[src/rtl/memctl.sv]
`default_nettype none
// ============================================================================
//  Module      : memctl
//  Description : Memory-side responder that turns CPU byte/word requests into
//                timed strobe cycles on an external 8-bit asynchronous SRAM.
//                Words are little-endian and take two byte phases (LO, HI).
//  Revision    : 1.0  initial release
// ============================================================================
module memctl #(
  parameter int WAIT_CYCLES = 2
) (
  input  logic        CLOCK,
  input  logic        RESET,
  input  logic        MEM_READ,
  input  logic        MEM_WRITE,
  input  logic        MEM_WORD,
  input  logic [15:0] ADDR,
  input  logic [15:0] WDATA,
  output logic [15:0] RDATA,
  output logic        DONE,
  output logic        BUSY,
  output logic        ALIGN_ERR,
  output logic [15:0] SR_A,
  output logic [7:0]  SR_DQ_O,
  input  logic [7:0]  SR_DQ_I,
  output logic        SR_DQ_OE,
  output logic        SR_CE_N,
  output logic        SR_OE_N,
  output logic        SR_WE_N
);

  // Last value of the wait counter inside one strobe (strobe = WAIT_CYCLES+1 cycles)
  localparam logic [3:0] c_wait_last = 4'(WAIT_CYCLES);

  typedef enum logic [1:0] {
    ST_IDLE    = 2'd0,
    ST_STROBE  = 2'd1,
    ST_RECOVER = 2'd2
  } state_t;

  state_t      r_state;
  state_t      w_state_nxt;
  logic        r_phase;        // 0 = LO byte (even address), 1 = HI byte
  logic        w_phase_nxt;
  logic [3:0]  r_wait_cnt;
  logic        r_is_write;
  logic        r_is_word;
  logic [15:0] r_addr;
  logic [15:0] r_wdata;
  logic [15:0] r_rdata;
  logic        r_done;
  logic        r_align_err;
  logic        w_done_nxt;
  logic        w_phase_end;
  logic        w_accept;
  logic        w_strobe_last;

  // BUSY is exactly "not idle", so acceptance only happens while BUSY=0
  assign w_accept      = (r_state == ST_IDLE) && (MEM_READ || MEM_WRITE);
  assign w_strobe_last = (r_state == ST_STROBE) && (r_wait_cnt == c_wait_last);

  // Next-state logic: sequencing through strobe, recovery and byte phases
  always_comb begin
    w_state_nxt = r_state;
    w_phase_nxt = r_phase;
    w_done_nxt  = 1'b0;
    w_phase_end = 1'b0;
    case (r_state)
      ST_IDLE: begin
        if (w_accept) begin
          w_state_nxt = ST_STROBE;
          w_phase_nxt = 1'b0;
        end
      end
      ST_STROBE: begin
        if (w_strobe_last) begin
          if (r_is_write) begin
            w_state_nxt = ST_RECOVER;
          end else begin
            w_phase_end = 1'b1;
          end
        end
      end
      ST_RECOVER: begin
        w_phase_end = 1'b1;
      end
      default: begin
        w_state_nxt = ST_IDLE;
      end
    endcase
    if (w_phase_end) begin
      if (r_is_word && !r_phase) begin
        w_state_nxt = ST_STROBE;
        w_phase_nxt = 1'b1;
      end else begin
        w_state_nxt = ST_IDLE;
        w_phase_nxt = 1'b0;
        w_done_nxt  = 1'b1;
      end
    end
  end

  // State, request latches, wait counter, pulses and read-data capture
  always_ff @(posedge CLOCK) begin
    if (RESET) begin
      r_state     <= ST_IDLE;
      r_phase     <= 1'b0;
      r_wait_cnt  <= 4'd0;
      r_is_write  <= 1'b0;
      r_is_word   <= 1'b0;
      r_addr      <= 16'h0000;
      r_wdata     <= 16'h0000;
      r_rdata     <= 16'h0000;
      r_done      <= 1'b0;
      r_align_err <= 1'b0;
    end else begin
      r_state     <= w_state_nxt;
      r_phase     <= w_phase_nxt;
      r_done      <= w_done_nxt;
      r_align_err <= w_accept && MEM_WORD && ADDR[0];

      if ((r_state == ST_STROBE) && !w_strobe_last) begin
        r_wait_cnt <= r_wait_cnt + 4'd1;
      end else begin
        r_wait_cnt <= 4'd0;
      end

      if (w_accept) begin
        // Word accesses are forced even, so the HI byte never wraps past 0xFFFF
        r_addr     <= MEM_WORD ? {ADDR[15:1], 1'b0} : ADDR;
        r_wdata    <= WDATA;
        r_is_write <= MEM_WRITE;
        r_is_word  <= MEM_WORD;
      end

      if (w_strobe_last && !r_is_write) begin
        if (!r_is_word) begin
          r_rdata <= {8'h00, SR_DQ_I};
        end else if (!r_phase) begin
          r_rdata[7:0] <= SR_DQ_I;
        end else begin
          r_rdata[15:8] <= SR_DQ_I;
        end
      end
    end
  end

  assign BUSY      = (r_state != ST_IDLE);
  assign DONE      = r_done;
  assign ALIGN_ERR = r_align_err;
  assign RDATA     = r_rdata;

  // HI phase sets bit 0 of the (already even) word address
  assign SR_A    = {r_addr[15:1], r_addr[0] | r_phase};
  assign SR_DQ_O = r_phase ? r_wdata[15:8] : r_wdata[7:0];

  // Strobes: OE only in read strobes, WE only in write strobes, so they never overlap;
  // the data driver is enabled only for writes, keeping it off whenever OE is low.
  assign SR_CE_N  = (r_state == ST_IDLE);
  assign SR_OE_N  = !((r_state == ST_STROBE) && !r_is_write);
  assign SR_WE_N  = !((r_state == ST_STROBE) && r_is_write);
  assign SR_DQ_OE = (r_state != ST_IDLE) && r_is_write;

endmodule
`default_nettype wire

[config.mk]
export PLATFORM = asap7
export DESIGN_NAME = memctl
export DESIGN_NICKNAME = d
export VERILOG_FILES = /design/src/rtl/memctl.sv
export SDC_FILE = /design/constraint.sdc
export NUM_CORES = 1
export LEC_CHECK = 0
export BUFFER_PORTS_ARGS = -buffer_cell BUFx2_ASAP7_75t_R
export CORE_AREA = 1.2 1.2 12 9.5
export CORNER = WC
export CTS_CLUSTER_SIZE = 16
export DETAILED_ROUTE_END_ITERATION = 16
export DIE_AREA = 0 0 13.2 10.7
export PLACE_DENSITY = 0.76
export SLEW_MARGIN = 0
export SYNTH_ARGS = -nofsm -noshare
export SYNTH_HDL_FRONTEND = slang
export SYNTH_SLANG_ARGS = --single-unit
[constraint.sdc]
# times in ps, capacitances in fF
create_clock -name CLOCK -period 460 [get_ports CLOCK]
set_input_delay 0 -clock CLOCK [delete_from_list [all_inputs] [get_ports CLOCK]]
set_output_delay 0 -clock CLOCK [all_outputs]
set_load 5 [all_outputs]
* After elaboration in Yosys (flattened, before gate mapping)
Cells that the tools add are included.
** Storage, ports and cells
- Register bits :: 59
- Input port bits :: 45
- Output and inout port bits :: 47
** Cells by class
- $add $sub $neg :: 1
- Eq/ne operators :: 9
- Muxes and demuxes :: 19
- Bitwise logic cells :: 3
- Reductions and logical operators :: 26
** Operator list (count)
- $mux W8 :: 3
- $mux W16 :: 1
- $logic_and A1 B1 Y1 :: 10
- $mux W1 :: 9
- $mux W2 :: 4
- $ne A2 B2 Y1 const B :: 3
- $ne A3 B3 Y1 const B :: 2
- $pmux W2 S3 :: 1
- $reduce_and A2 Y1 :: 3
- $reduce_bool A2 Y1 :: 3
- $logic_not A1 Y1 :: 5
- $add A4 B1 Y4 const B :: 1
- $eq A4 B2 Y1 const B :: 1
- $reduce_and A4 Y1 :: 1
- $reduce_or A2 Y1 :: 2
- $ne A3 B1 Y1 const B :: 1
- $eq A2 B1 Y1 const B :: 1
- $eq A2 B2 Y1 const B :: 1
- $logic_not A2 Y1 :: 1
- $not A1 Y1 :: 2
- $pmux W1 S2 :: 1
- $logic_or A1 B1 Y1 :: 1
- $or A1 B1 Y1 :: 1

* Depth between registers and ports, before layout
Gate-level depths: netlist of the first run.
- Word-level depth :: 6
- Depth in mapped cells :: 6

* Worst setup path before layout of the first run
Ideal clock, no wire load.
- Path kind :: register to register
- Start :: reg r_wait_cnt[1]
- End :: reg r_rdata[0], in the netlist RDATA[0]
- Setup time :: 26.9 ps
- Data arrival time :: 328.2 ps
- Required time :: 433.1 ps
- Setup slack :: 105.0 ps
- Cell stages (with the launch flop) :: 7
- Buffers on the path :: 2
- Clock period less this slack :: 355.0 ps
- Cells stage by stage :: DFFHQNx1 -> INVx1 -> AND4x1 -> OA211x2 -> BUFx2 -> OA211x2 -> BUFx6f
** On the way
- Cells in the longest elaborated chain, start to end :: 4
** Ends and longest elaborated chain
- start: declaration :: line 45 : logic [3:0] r_wait_cnt;
- start signal: assignment :: line 123 : r_wait_cnt <= r_wait_cnt + 4'd1;
- $eq A4 B2 Y1 :: line 60 : assign w_strobe_last = (r_state == ST_STROBE) && (r_wait_cnt == c_wait_last);
- $logic_and A1 B1 Y1 :: line 60
- $logic_and A1 B1 Y1 :: line 136 : if (w_strobe_last && !r_is_write) begin
- $reduce_and A2 Y1 (no source line)
- end signal: assignment :: line 138 : r_rdata <= {8'h00, SR_DQ_I};
- end: declaration :: line 50 : logic [15:0] r_rdata;
No other way between the ends.
A chain may end at the register's enable or synchronous reset.

* Final worst setup path of the first run
- Start :: reg r_phase
- End :: out SR_DQ_O[2]
** On the way
- Cells in the longest elaborated chain, start to end :: 1
** Ends and longest elaborated chain
- start: declaration :: line 43 : logic r_phase;
- start signal: assignment :: line 118 : r_phase <= w_phase_nxt;
- $mux W8 :: line 155 : assign SR_DQ_O = r_phase ? r_wdata[15:8] : r_wdata[7:0];
- end: declaration :: line 24 : output logic [7:0] SR_DQ_O,
No other way between the ends.

==> results_dict.tcl, run 1 <==
set metrics [dict create \
    gp_congestion 0.536 \
    slew_headroom 0.483 \
    clock.fmax_mhz 2580 \
    die_w_um 13.2 \
    ios 92 \
    power_density_nw_per_um2 5580 \
    port_buffers 91 \
    grt_usage 0.0770 \
    syn-instance-count 349 \
    drive_above_1_share 0.626 \
    dieArea_um2 141 \
    gr-total-overflow 0 \
    start_util 0.486 \
    rsz0062_at_grt "no" \
    p_comb_frac 0.232 \
    grt_pass1_wl_um 1410 \
    hold_viol_final 0 \
    drt_pass1_iterations 4 \
    reg2reg_from "r_state[1]" \
    yosysSeqAreaShare 0.407 \
    tightestPinTransition_ps 166 \
    hpwl_um 570 \
    cts_buffer_depth 2 \
    min_path_type "primary input to register" \
    arrival_ps 387 \
    p_switching_uw 77.6 \
    cap_violations 0 \
    required_ps 460 \
    clkSlewWorstSetupHoldPaths_ps 30 \
    num_antenna_cells 0 \
    finalPower_uw 292 \
    ys_ff_latch 59 \
    async_reset_ff_frac 0 \
    multiInputGateArea_um2 15.8 \
    start_kind "register" \
    rows 30 \
    synth_area_leaders "DFFHQNx1 (41%), OA211x2 (12%), BUFx2 (11%), INVx1 (5.2%), OR2x2 (4.8%)" \
    worst-setup-path-type "register to output pin" \
    finalSetupTns_ps 0 \
    htreeDepth 3 \
    cts_tree "built" \
    register_area_um2 17.2 \
    post-route-period-util 0.841 \
    pwr-share-seq 0.455 \
    syn_area_per_cell_um2 0.121 \
    worst-path-max-fanout 20 \
    finalMaxSlewViolations 0 \
    post-cts-setup-buffers 0 \
    insertion_delay_ps 88 \
    areaGrowthSynthToFinish_pct 23.8 \
    yosysTopAreaCell "DFFHQNx1" \
    cts_sinks 59 \
    max-vdd-ir-drop_mv 2.49 \
    p_leak_uw 0.654 \
    detail_route.wl_per_cell_um 1.66 \
    grt_start_max_net_pins 37 \
    core_area_um2 87.0 \
    vias_per_cell 6.11 \
    postCtsHoldBufs 88 \
    ant_nets 0 \
    vias 3207 \
    hold_depth 5 \
    drt_iter0_markers 74 \
    synth_top_area_share 0.407 \
    synth.most_common_cell "BUFx2" \
    synth_cell_type_count 28 \
    hold_start "RESET" \
    synthTopCellsByCount "BUFx2 (61), DFFHQNx1 (59), INVx1 (50)" \
    clock_skew_ps 5.40 \
    setup_viol 0 \
    wl_um 871 \
    cts_buffers 9 \
    cts-resized-gates 0 \
    fillerInstances 424 \
    drc 0 \
    status "finished clean" \
    p_int_uw 214 \
    r2r_cells 5 \
    end_kind "output pin" \
    synth_area_um2 42.3 \
    syn_nets 394 \
    synthFlopType "DFFHQNx1" \
    switching_share 0.266 \
    fp.dieH_um 10.7 \
    final_nets 505 \
    clock-root-buffer "BUFx4" \
    grt_pass1_vias 3058 \
    p_clk_frac 0.313 \
    holdPathEnd "r_phase" \
    r2r-end "r_wdata[0]" \
    r2r_slack_ps 98 \
    yosys_warnings 1 \
    period_needed_ps 387 \
]
[how the worst max path moves through the flow]
stage                        from         end  slack [ps]  depth (start not counted)
CTS                       r_phase  SR_DQ_O[2]          69                          4
global placement       r_state[1]     r_phase         102                          4
detailed placement     r_state[1]     r_phase          96                          4
global route              r_phase  SR_DQ_O[2]          54                          4
floorplan           r_wait_cnt[1]    RDATA[0]         105                          6
finish                    r_phase  SR_DQ_O[2]          73                          4
[logic make-up after synthesis]
group           Yosys count  share of synthesized area
simple gates             83                      0.180
xor+xnor                  2                    0.00759
buf+inv                 136                      0.219
flops                    59                      0.407
compound gates           69                      0.186
[critical path, stage by stage, from the launching register on]
cell      delay [ps]
DFFHQNx1          99
BUFx2             83
NAND2x1           33
OA21x2            37
BUFx2             42
[cells in the final DEF (no fill, tap or decap), drive strengths merged]
cell	Yosys	final
AO21	4	4
XNOR2	1	1
OR3	4	4
AND2	8	8
OAI21	1	1
AND4	3	3
DFFHQN	59	59
BUF	82	198
NOR2	3	3
AND3	14	14
OA21	10	10
AOI21	1	1
OA211	43	43
AO32	8	8
OR2	23	23
AOI211	1	1
AO221	1	1
INV	54	54
XOR2	1	1
NAND2	19	19
OR4	9	9
[layer usage]
metal	vias to the layer above	track usage	routed length (um)
M1	1309	-	-
M2	1657	0.174	368
M3	199	0.132	366
M4	42	0.0437	98
M5	0	0.0293	37
M6	0	0	0
M7	-	0	0
[per-stage QoR]
stage / cells / utilization / cell area, um2 / setup WS [ps] / hold WS, ps
6_report: 525 / 0.601 / 52.3 / 73.1 / 0.904
5_1_grt: 525 / 0.601 / 52.3 / 54.2 / 0.605
4_1_cts: 525 / 0.601 / 52.3 / 68.7 / 1.52
3_5_place_dp: 421 / 0.507 / 44.2 / 96.3 / 29.2
3_3_place_gp: 421 / 0.507 / 44.2 / 102 / 29.5
2_1_floorplan: 349 / - / 42.3 / 105 / -8.68
[state kept, by name, indices dropped and copies added, names as in the netlist, 2 cells and up]
| name | cells |
|---|---|
| RDATA | 16 |
| r_addr | 16 |
| r_state | 2 |
| r_wait_cnt | 4 |
| r_wdata | 16 |
[power groups by stage]
stage | Sequential (uW) | Clock [uW] | Combinational (uW)
after detailed placement | 137 | 0 | 57.7
after global placement | 137 | 0 | 57.3
after global routing | 133 | 97.1 | 71.3
after CTS | 133 | 92.4 | 67.8
final | 133 | 91.4 | 67.9
after floorplan | 137 | 0 | 54.3
[final cells by class]
| type | count | area share |
|---|---|---|
| Clock buffer | 16 | 0.0332 |
| Sequential cell | 59 | 0.329 |
| Tap cell | 60 | 0.0334 |
| Multi-Input combinational cell | 154 | 0.302 |
| Inverter | 54 | 0.0468 |
| Timing Repair Buffer | 182 | 0.255 |
Note: power is estimated with default switching activity, not from simulation.
==> run 2, diff against run 1 <==
==> constraint.sdc (replaced) <==
# times in ps, capacitances in fF
create_clock -name CLOCK -period 390 [get_ports CLOCK]
set_input_delay 0 -clock CLOCK [delete_from_list [all_inputs] [get_ports CLOCK]]
set_output_delay 0 -clock CLOCK [all_outputs]
set_load 5 [all_outputs]
==> results_dict.tcl, run 2 (synthesized netlist as in run 1, its figures left out) <==
set metrics [dict create \
    cts_buffer_depth 2 \
    clkSlewWorstSetupHoldPaths_ps 30 \
    grt_pass1_wl_um 1370 \
    cts_tree "built" \
    hold_viol_final 0 \
    final_common_cell "BUFx2" \
    timing.critical_path.buf_inv 2 \
    start_util 0.486 \
    clock-root-buffer "BUFx4" \
    dieArea_um2 141 \
    required_ps 390 \
    core_area_um2 87.0 \
    insertion_delay_ps 88 \
    rsz0062_at_grt "no" \
    finalMaxSlewViolations 0 \
    gr-total-overflow 0 \
    grt_usage 0.0754 \
    clock.fmax_mhz 2760 \
    fp.dieH_um 10.7 \
    cp_top_family "buffers and inverters" \
    worst-setup-path-type "register to output pin" \
    areaGrowthSynthToFinish_pct 24.7 \
    htreeDepth 3 \
    drc 0 \
    post-route-period-util 0.929 \
    ios 92 \
    fillerInstances 462 \
    hpwl_um 583 \
    setup_viol 0 \
    dr.max_layer_used "M5" \
    max-vdd-ir-drop_mv 2.84 \
    port_buffers 91 \
    arrival_ps 362 \
    end_kind "output pin" \
    grt_pass1_vias 3023 \
    start_kind "register" \
    gp_congestion 0.543 \
    rows 30 \
    routed-wl-m3_um 370 \
    ant_nets 0 \
    drive_above_1_share 0.627 \
    drt_pass1_iterations 4 \
    drt-m2-wl_um 360 \
    worst-path-max-fanout 20 \
    finalPower_uw 350 \
    post-cts-setup-buffers 0 \
    grt_start_max_net_pins 39 \
    die_w_um 13.2 \
    m4_length_um 96 \
    cap_violations 0 \
    clock_skew_ps 5.03 \
    power_density_nw_per_um2 6640 \
    finalSetupTns_ps 0 \
    final_nets 509 \
    cts_sinks 59 \
    tightestPinTransition_ps 162 \
    period_needed_ps 362 \
    vias 3208 \
    slew_headroom 0.494 \
    drt_iter0_markers 58 \
    status "finished clean" \
    critPathMaxStageDelay_ps 97 \
    path_cells "BUFx3 > NAND2x1 > OA21x2 > BUFx2" \
    wl_um 866 \
    detail_route.wl_per_cell_um 1.64 \
    num_antenna_cells 0 \
    min_path_type "primary input to register" \
    slowest_stage "DFFHQNx1" \
    mostFrequentLayoutCells "BUFx2 (182), DFFHQNx1 (59), INVx1 (49)" \
    p_leak_uw 0.663 \
    cts_buffers 9 \
    vias_per_cell 6.09 \
]
==> run 2: changes by cell type in the layout (fill, tap and decap cells not counted) <==
cell / delta
BUFx5: +1
BUFx3: +1
BUFx4f: -2
BUFx10: +2
==> run 2: layout make-up <==
cell class	instances	area, um2	share of cell area
inverter	54	2.45	0.0465
multi-input combinational	154	15.8	0.300
sequential	59	17.2	0.327
tap	60	1.75	0.0332
timing repair buffer	186	13.7	0.260
clock buffer	14	1.76	0.0335
==> run 2: what timing repair did <==
action	CTS	global route
endpoints found under the hold margin	52	0
hold buffers	88	0
endpoints found under the setup margin	0	8
resized for setup	0	1
==> run 2: routing by layer <==
layer | track usage | vias up
M4 | 0.0409 | 44
M7 | 0 | -
M1 | - | 1315
M3 | 0.133 | 207
M6 | 0 | 0
M5 | 0.0287 | 0
M2 | 0.168 | 1642
==> run 2: final timing paths <==
path              cells past startpoint  slack, ps        from          to
setup / recovery                      4         28     r_phase  SR_DQ_O[3]
hold / removal                        5          3       RESET     r_phase
setup reg to reg                      4         28  r_state[1]  r_addr[13]
hold reg to reg                       2        100    RDATA[8]    RDATA[8]
==> run 2: worst min-delay path, stage by stage <==
cell and delay, ps:
BUFx2 19, BUFx2 29, OR3x1 25, AOI211x1 12, AO21x1 27
==> run 2: power breakdown <==
part           total [uW]  switching (uW)  internal (uW)  leakage, uW
registers             157            4.33            152        0.160
logic                80.8            38.5           41.8        0.471
clock network         112            47.7           64.7       0.0314
==> run 2: per-stage QoR <==
| stage | worst slack [ps] | cells | hold slack, ps | area (um2) | utilization |
|---|---|---|---|---|---|
| after floorplan | 35.0 | 349 | -8.68 | 42.3 | - |
| after global placement | 41.3 | 425 | 29.3 | 44.5 | 0.511 |
| after detailed placement | 32.4 | 425 | 30.0 | 44.5 | 0.511 |
| after CTS | 1.36 | 527 | 2.64 | 52.7 | 0.605 |
| after global routing | 8.82 | 527 | 1.93 | 52.7 | 0.605 |
| final | 27.8 | 527 | 3.44 | 52.7 | 0.605 |
==> run 3, diff against run 2 <==
--- a/config.mk
+++ b/config.mk
@@ -5,12 +5,14 @@
 export SDC_FILE = /design/constraint.sdc
 export NUM_CORES = 1
 export LEC_CHECK = 0
+export ABC_AREA = 1
 export BUFFER_PORTS_ARGS = -buffer_cell BUFx2_ASAP7_75t_R
 export CORE_AREA = 1.2 1.2 12 9.5
 export CORNER = WC
 export CTS_CLUSTER_SIZE = 16
 export DETAILED_ROUTE_END_ITERATION = 16
 export DIE_AREA = 0 0 13.2 10.7
+export HOLD_SLACK_MARGIN = 3.0
 export PLACE_DENSITY = 0.76
 export SLEW_MARGIN = 0
 export SYNTH_ARGS = -nofsm -noshare
==> constraint.sdc (replaced) <==
# times in ps, capacitances in fF
create_clock -name CLOCK -period 360 [get_ports CLOCK]
set_input_delay 0 -clock CLOCK [delete_from_list [all_inputs] [get_ports CLOCK]]
set_output_delay 0 -clock CLOCK [all_outputs]
set_load 5 [all_outputs]
==> results_dict.tcl, run 3 <==
set metrics [dict create \
    synth_area_leaders "DFFHQNx1 (41%), AOI21x1 (12%), OA21x2 (11%), NAND3x1 (6.1%), OAI21x1 (5.2%)" \
    postPlaceCellArea_um2 49.1 \
    gp_congestion 0.520 \
    final_common_cell "BUFx2" \
    ant_nets 0 \
    hold_start "SR_DQ_I[4]" \
    yosysSeqAreaShare 0.407 \
    syn_nets 358 \
    die_w_um 13.2 \
    detail_route.wl_per_cell_um 1.60 \
    vias_per_cell 5.86 \
    grt_start_max_net_pins 36 \
    finalInstanceArea_um2 60.7 \
    mostFrequentLayoutCells "BUFx2 (215), DFFHQNx1 (59), OA21x2 (47)" \
    power_density_nw_per_um2 7160 \
    tightestPinTransition_ps 235 \
    cap_violations 0 \
    critPathMaxStageDelay_ps 92 \
    drt_pass1_iterations 4 \
    final_nets 565 \
    core_area_um2 87.0 \
    worst-path-max-fanout 19 \
    clkSlewWorstSetupHoldPaths_ps 32 \
    num_antenna_cells 0 \
    cts_sinks 59 \
    required_ps 430 \
    cp_top_family "buffers and inverters" \
    synthFlopType "DFFHQNx1" \
    dp_cells 448 \
    finalMaxSlewViolations 0 \
    layout.cells.non_filler 585 \
    wl_um 938 \
    yosysTopAreaCell "DFFHQNx1" \
    dieArea_um2 141 \
    clock_skew_ps 5.22 \
    grt_usage 0.0829 \
    vias 3429 \
    end_kind "register" \
    htreeDepth 3 \
    hold_viol_final 0 \
    cts_tree "built" \
    async_reset_ff_frac 0 \
    gr-total-overflow 0 \
    arrival_ps 420 \
    path_cells "BUFx2 > NAND2x2 > NOR2x2 > BUFx4f > OA21x2 > AOI211x1 > BUFx2" \
    drive_above_1_share 0.608 \
    yosys_warnings 1 \
    synth_top_area_share 0.407 \
    setup_viol 0 \
    rsz0062_at_grt "yes" \
    min_path_type "primary input to register" \
    slowest_stage "DFFHQNx1" \
    synthTopCellsByCount "DFFHQNx1 (59), OA21x2 (47), AOI21x1 (44)" \
    syn-instance-count 313 \
    worst-setup-path-type "register to register" \
    reg2reg_from "r_state[1]" \
    fp.dieH_um 10.7 \
    clock.fmax_mhz 2860 \
    finalPower_uw 434 \
    insertion_delay_ps 88 \
    start_kind "register" \
    drt_iter0_markers 49 \
    critPathLaunch "r_state[1]" \
    fillerInstances 405 \
    period_needed_ps 350 \
    post-route-period-util 0.972 \
    start_util 0.485 \
    synth_cell_type_count 28 \
    slew_headroom 0.265 \
    syn_area_per_cell_um2 0.135 \
    grt_pass1_vias 3525 \
    crit_top_cell "BUFx2" \
    areaGrowthSynthToFinish_pct 43.7 \
    clock-root-buffer "BUFx4" \
    status "finished clean" \
    p_leak_uw 0.778 \
    max-vdd-ir-drop_mv 6.00 \
    port_buffers 91 \
    timing.critical_path.buf_inv 3 \
    rows 30 \
    cts_buffers 9 \
    drc 0 \
    ios 92 \
    hpwl_um 600 \
    synth.most_common_cell "DFFHQNx1" \
    synth_area_um2 42.2 \
    grt_pass1_wl_um 1530 \
    ys_ff_latch 59 \
    cts_buffer_depth 2 \
]
## run 3: cell types whose count changed after synthesis, moves of 8 or more
cell and change:
AND3x1 -10, AO32x1 -8, AOI21x1 +43, BUFx2 -39, BUFx3 -8, INVx1 -9
NAND2x1 -9, NAND3x1 +16, OA211x2 -43, OA21x2 +37, OAI21x1 +18, OR2x2 -22
OR4x1 -9
## run 3: tightest hold or removal path, stage by stage
cell	delay [ps]
BUFx2	23
BUFx2	27
BUFx2	32
NAND3x1	23
AOI21x1	14
## run 3: logic make-up (layout without fill, tap and decap cells)
family,count (synthesis),count (layout),synth area share
simple gates,62,62,0.170
xor+xnor,1,1,0.00380
flops,59,59,0.407
compound gates,112,112,0.294
buf+inv,79,291,0.125
## run 3: layout make-up
cell class,instances,area (um2),area share
flip-flops and latches,59,17.2,0.283
multi-input cells,175,19.7,0.325
clock buffers,14,2.41,0.0396
repair buffers,228,17.2,0.284
clock inverters,2,0.175,0.00288
inverters,47,2.22,0.0365
well taps,60,1.75,0.0288
## run 3: path summary, 6_finish.rpt
| kind | end | slack (ps) | cells after the start |
|---|---|---|---|
| worst min-delay path | RDATA[4] | 8 | 5 |
| worst min register to register | r_wdata[0] | 80 | 1 |
| worst max register to register | r_addr[0] | 10 | 7 |
| worst max-delay path | r_addr[0] | 10 | 7 |
## run 3: metrics by stage
stage / hold WS [ps] / setup WS [ps] / TNS (ps) / utilization
6_report: 8.07 / 10.2 / 0 / 0.697
4_1_cts: -5.40 / 5.04 / 0 / 0.682
3_5_place_dp: 36.1 / 16.7 / 0 / 0.564
2_1_floorplan: 3.88 / 1.04 / 0 / -
5_1_grt: 7.05 / -9.26 / -12.9 / 0.697
3_3_place_gp: 34.4 / 22.2 / 0 / 0.564
## run 3: per-layer routing
metal | wire length (um) | part of all wire | global-route usage | up-vias
M1 | - | - | - | 1412
M2 | 355 | 0.38 | 0.172 | 1759
M3 | 467 | 0.50 | 0.174 | 196
M4 | 70 | 0.075 | 0.0265 | 62
M5 | 44 | 0.047 | 0.0284 | 0
M6 | 0 | 0 | 0 | 0
M7 | 0 | 0 | 0 | -
## run 3: power breakdown
part / internal [uW] / switching (uW) / leakage [uW]
logic: 47.7 / 48.0 / 0.568
clock network: 108 / 59.7 / 0.0502
registers: 164 / 5.48 / 0.160
total: 320 / 113 / 0.778
## run 3: repair_timing
item                                   4_1_cts  5_1_grt
setup endpoints to repair                   10       22
hold buffers                               101       15
endpoints found under the hold margin       51       15
cloned                                       0        1
gates resized for setup                      0        9
setup buffers                                4        1
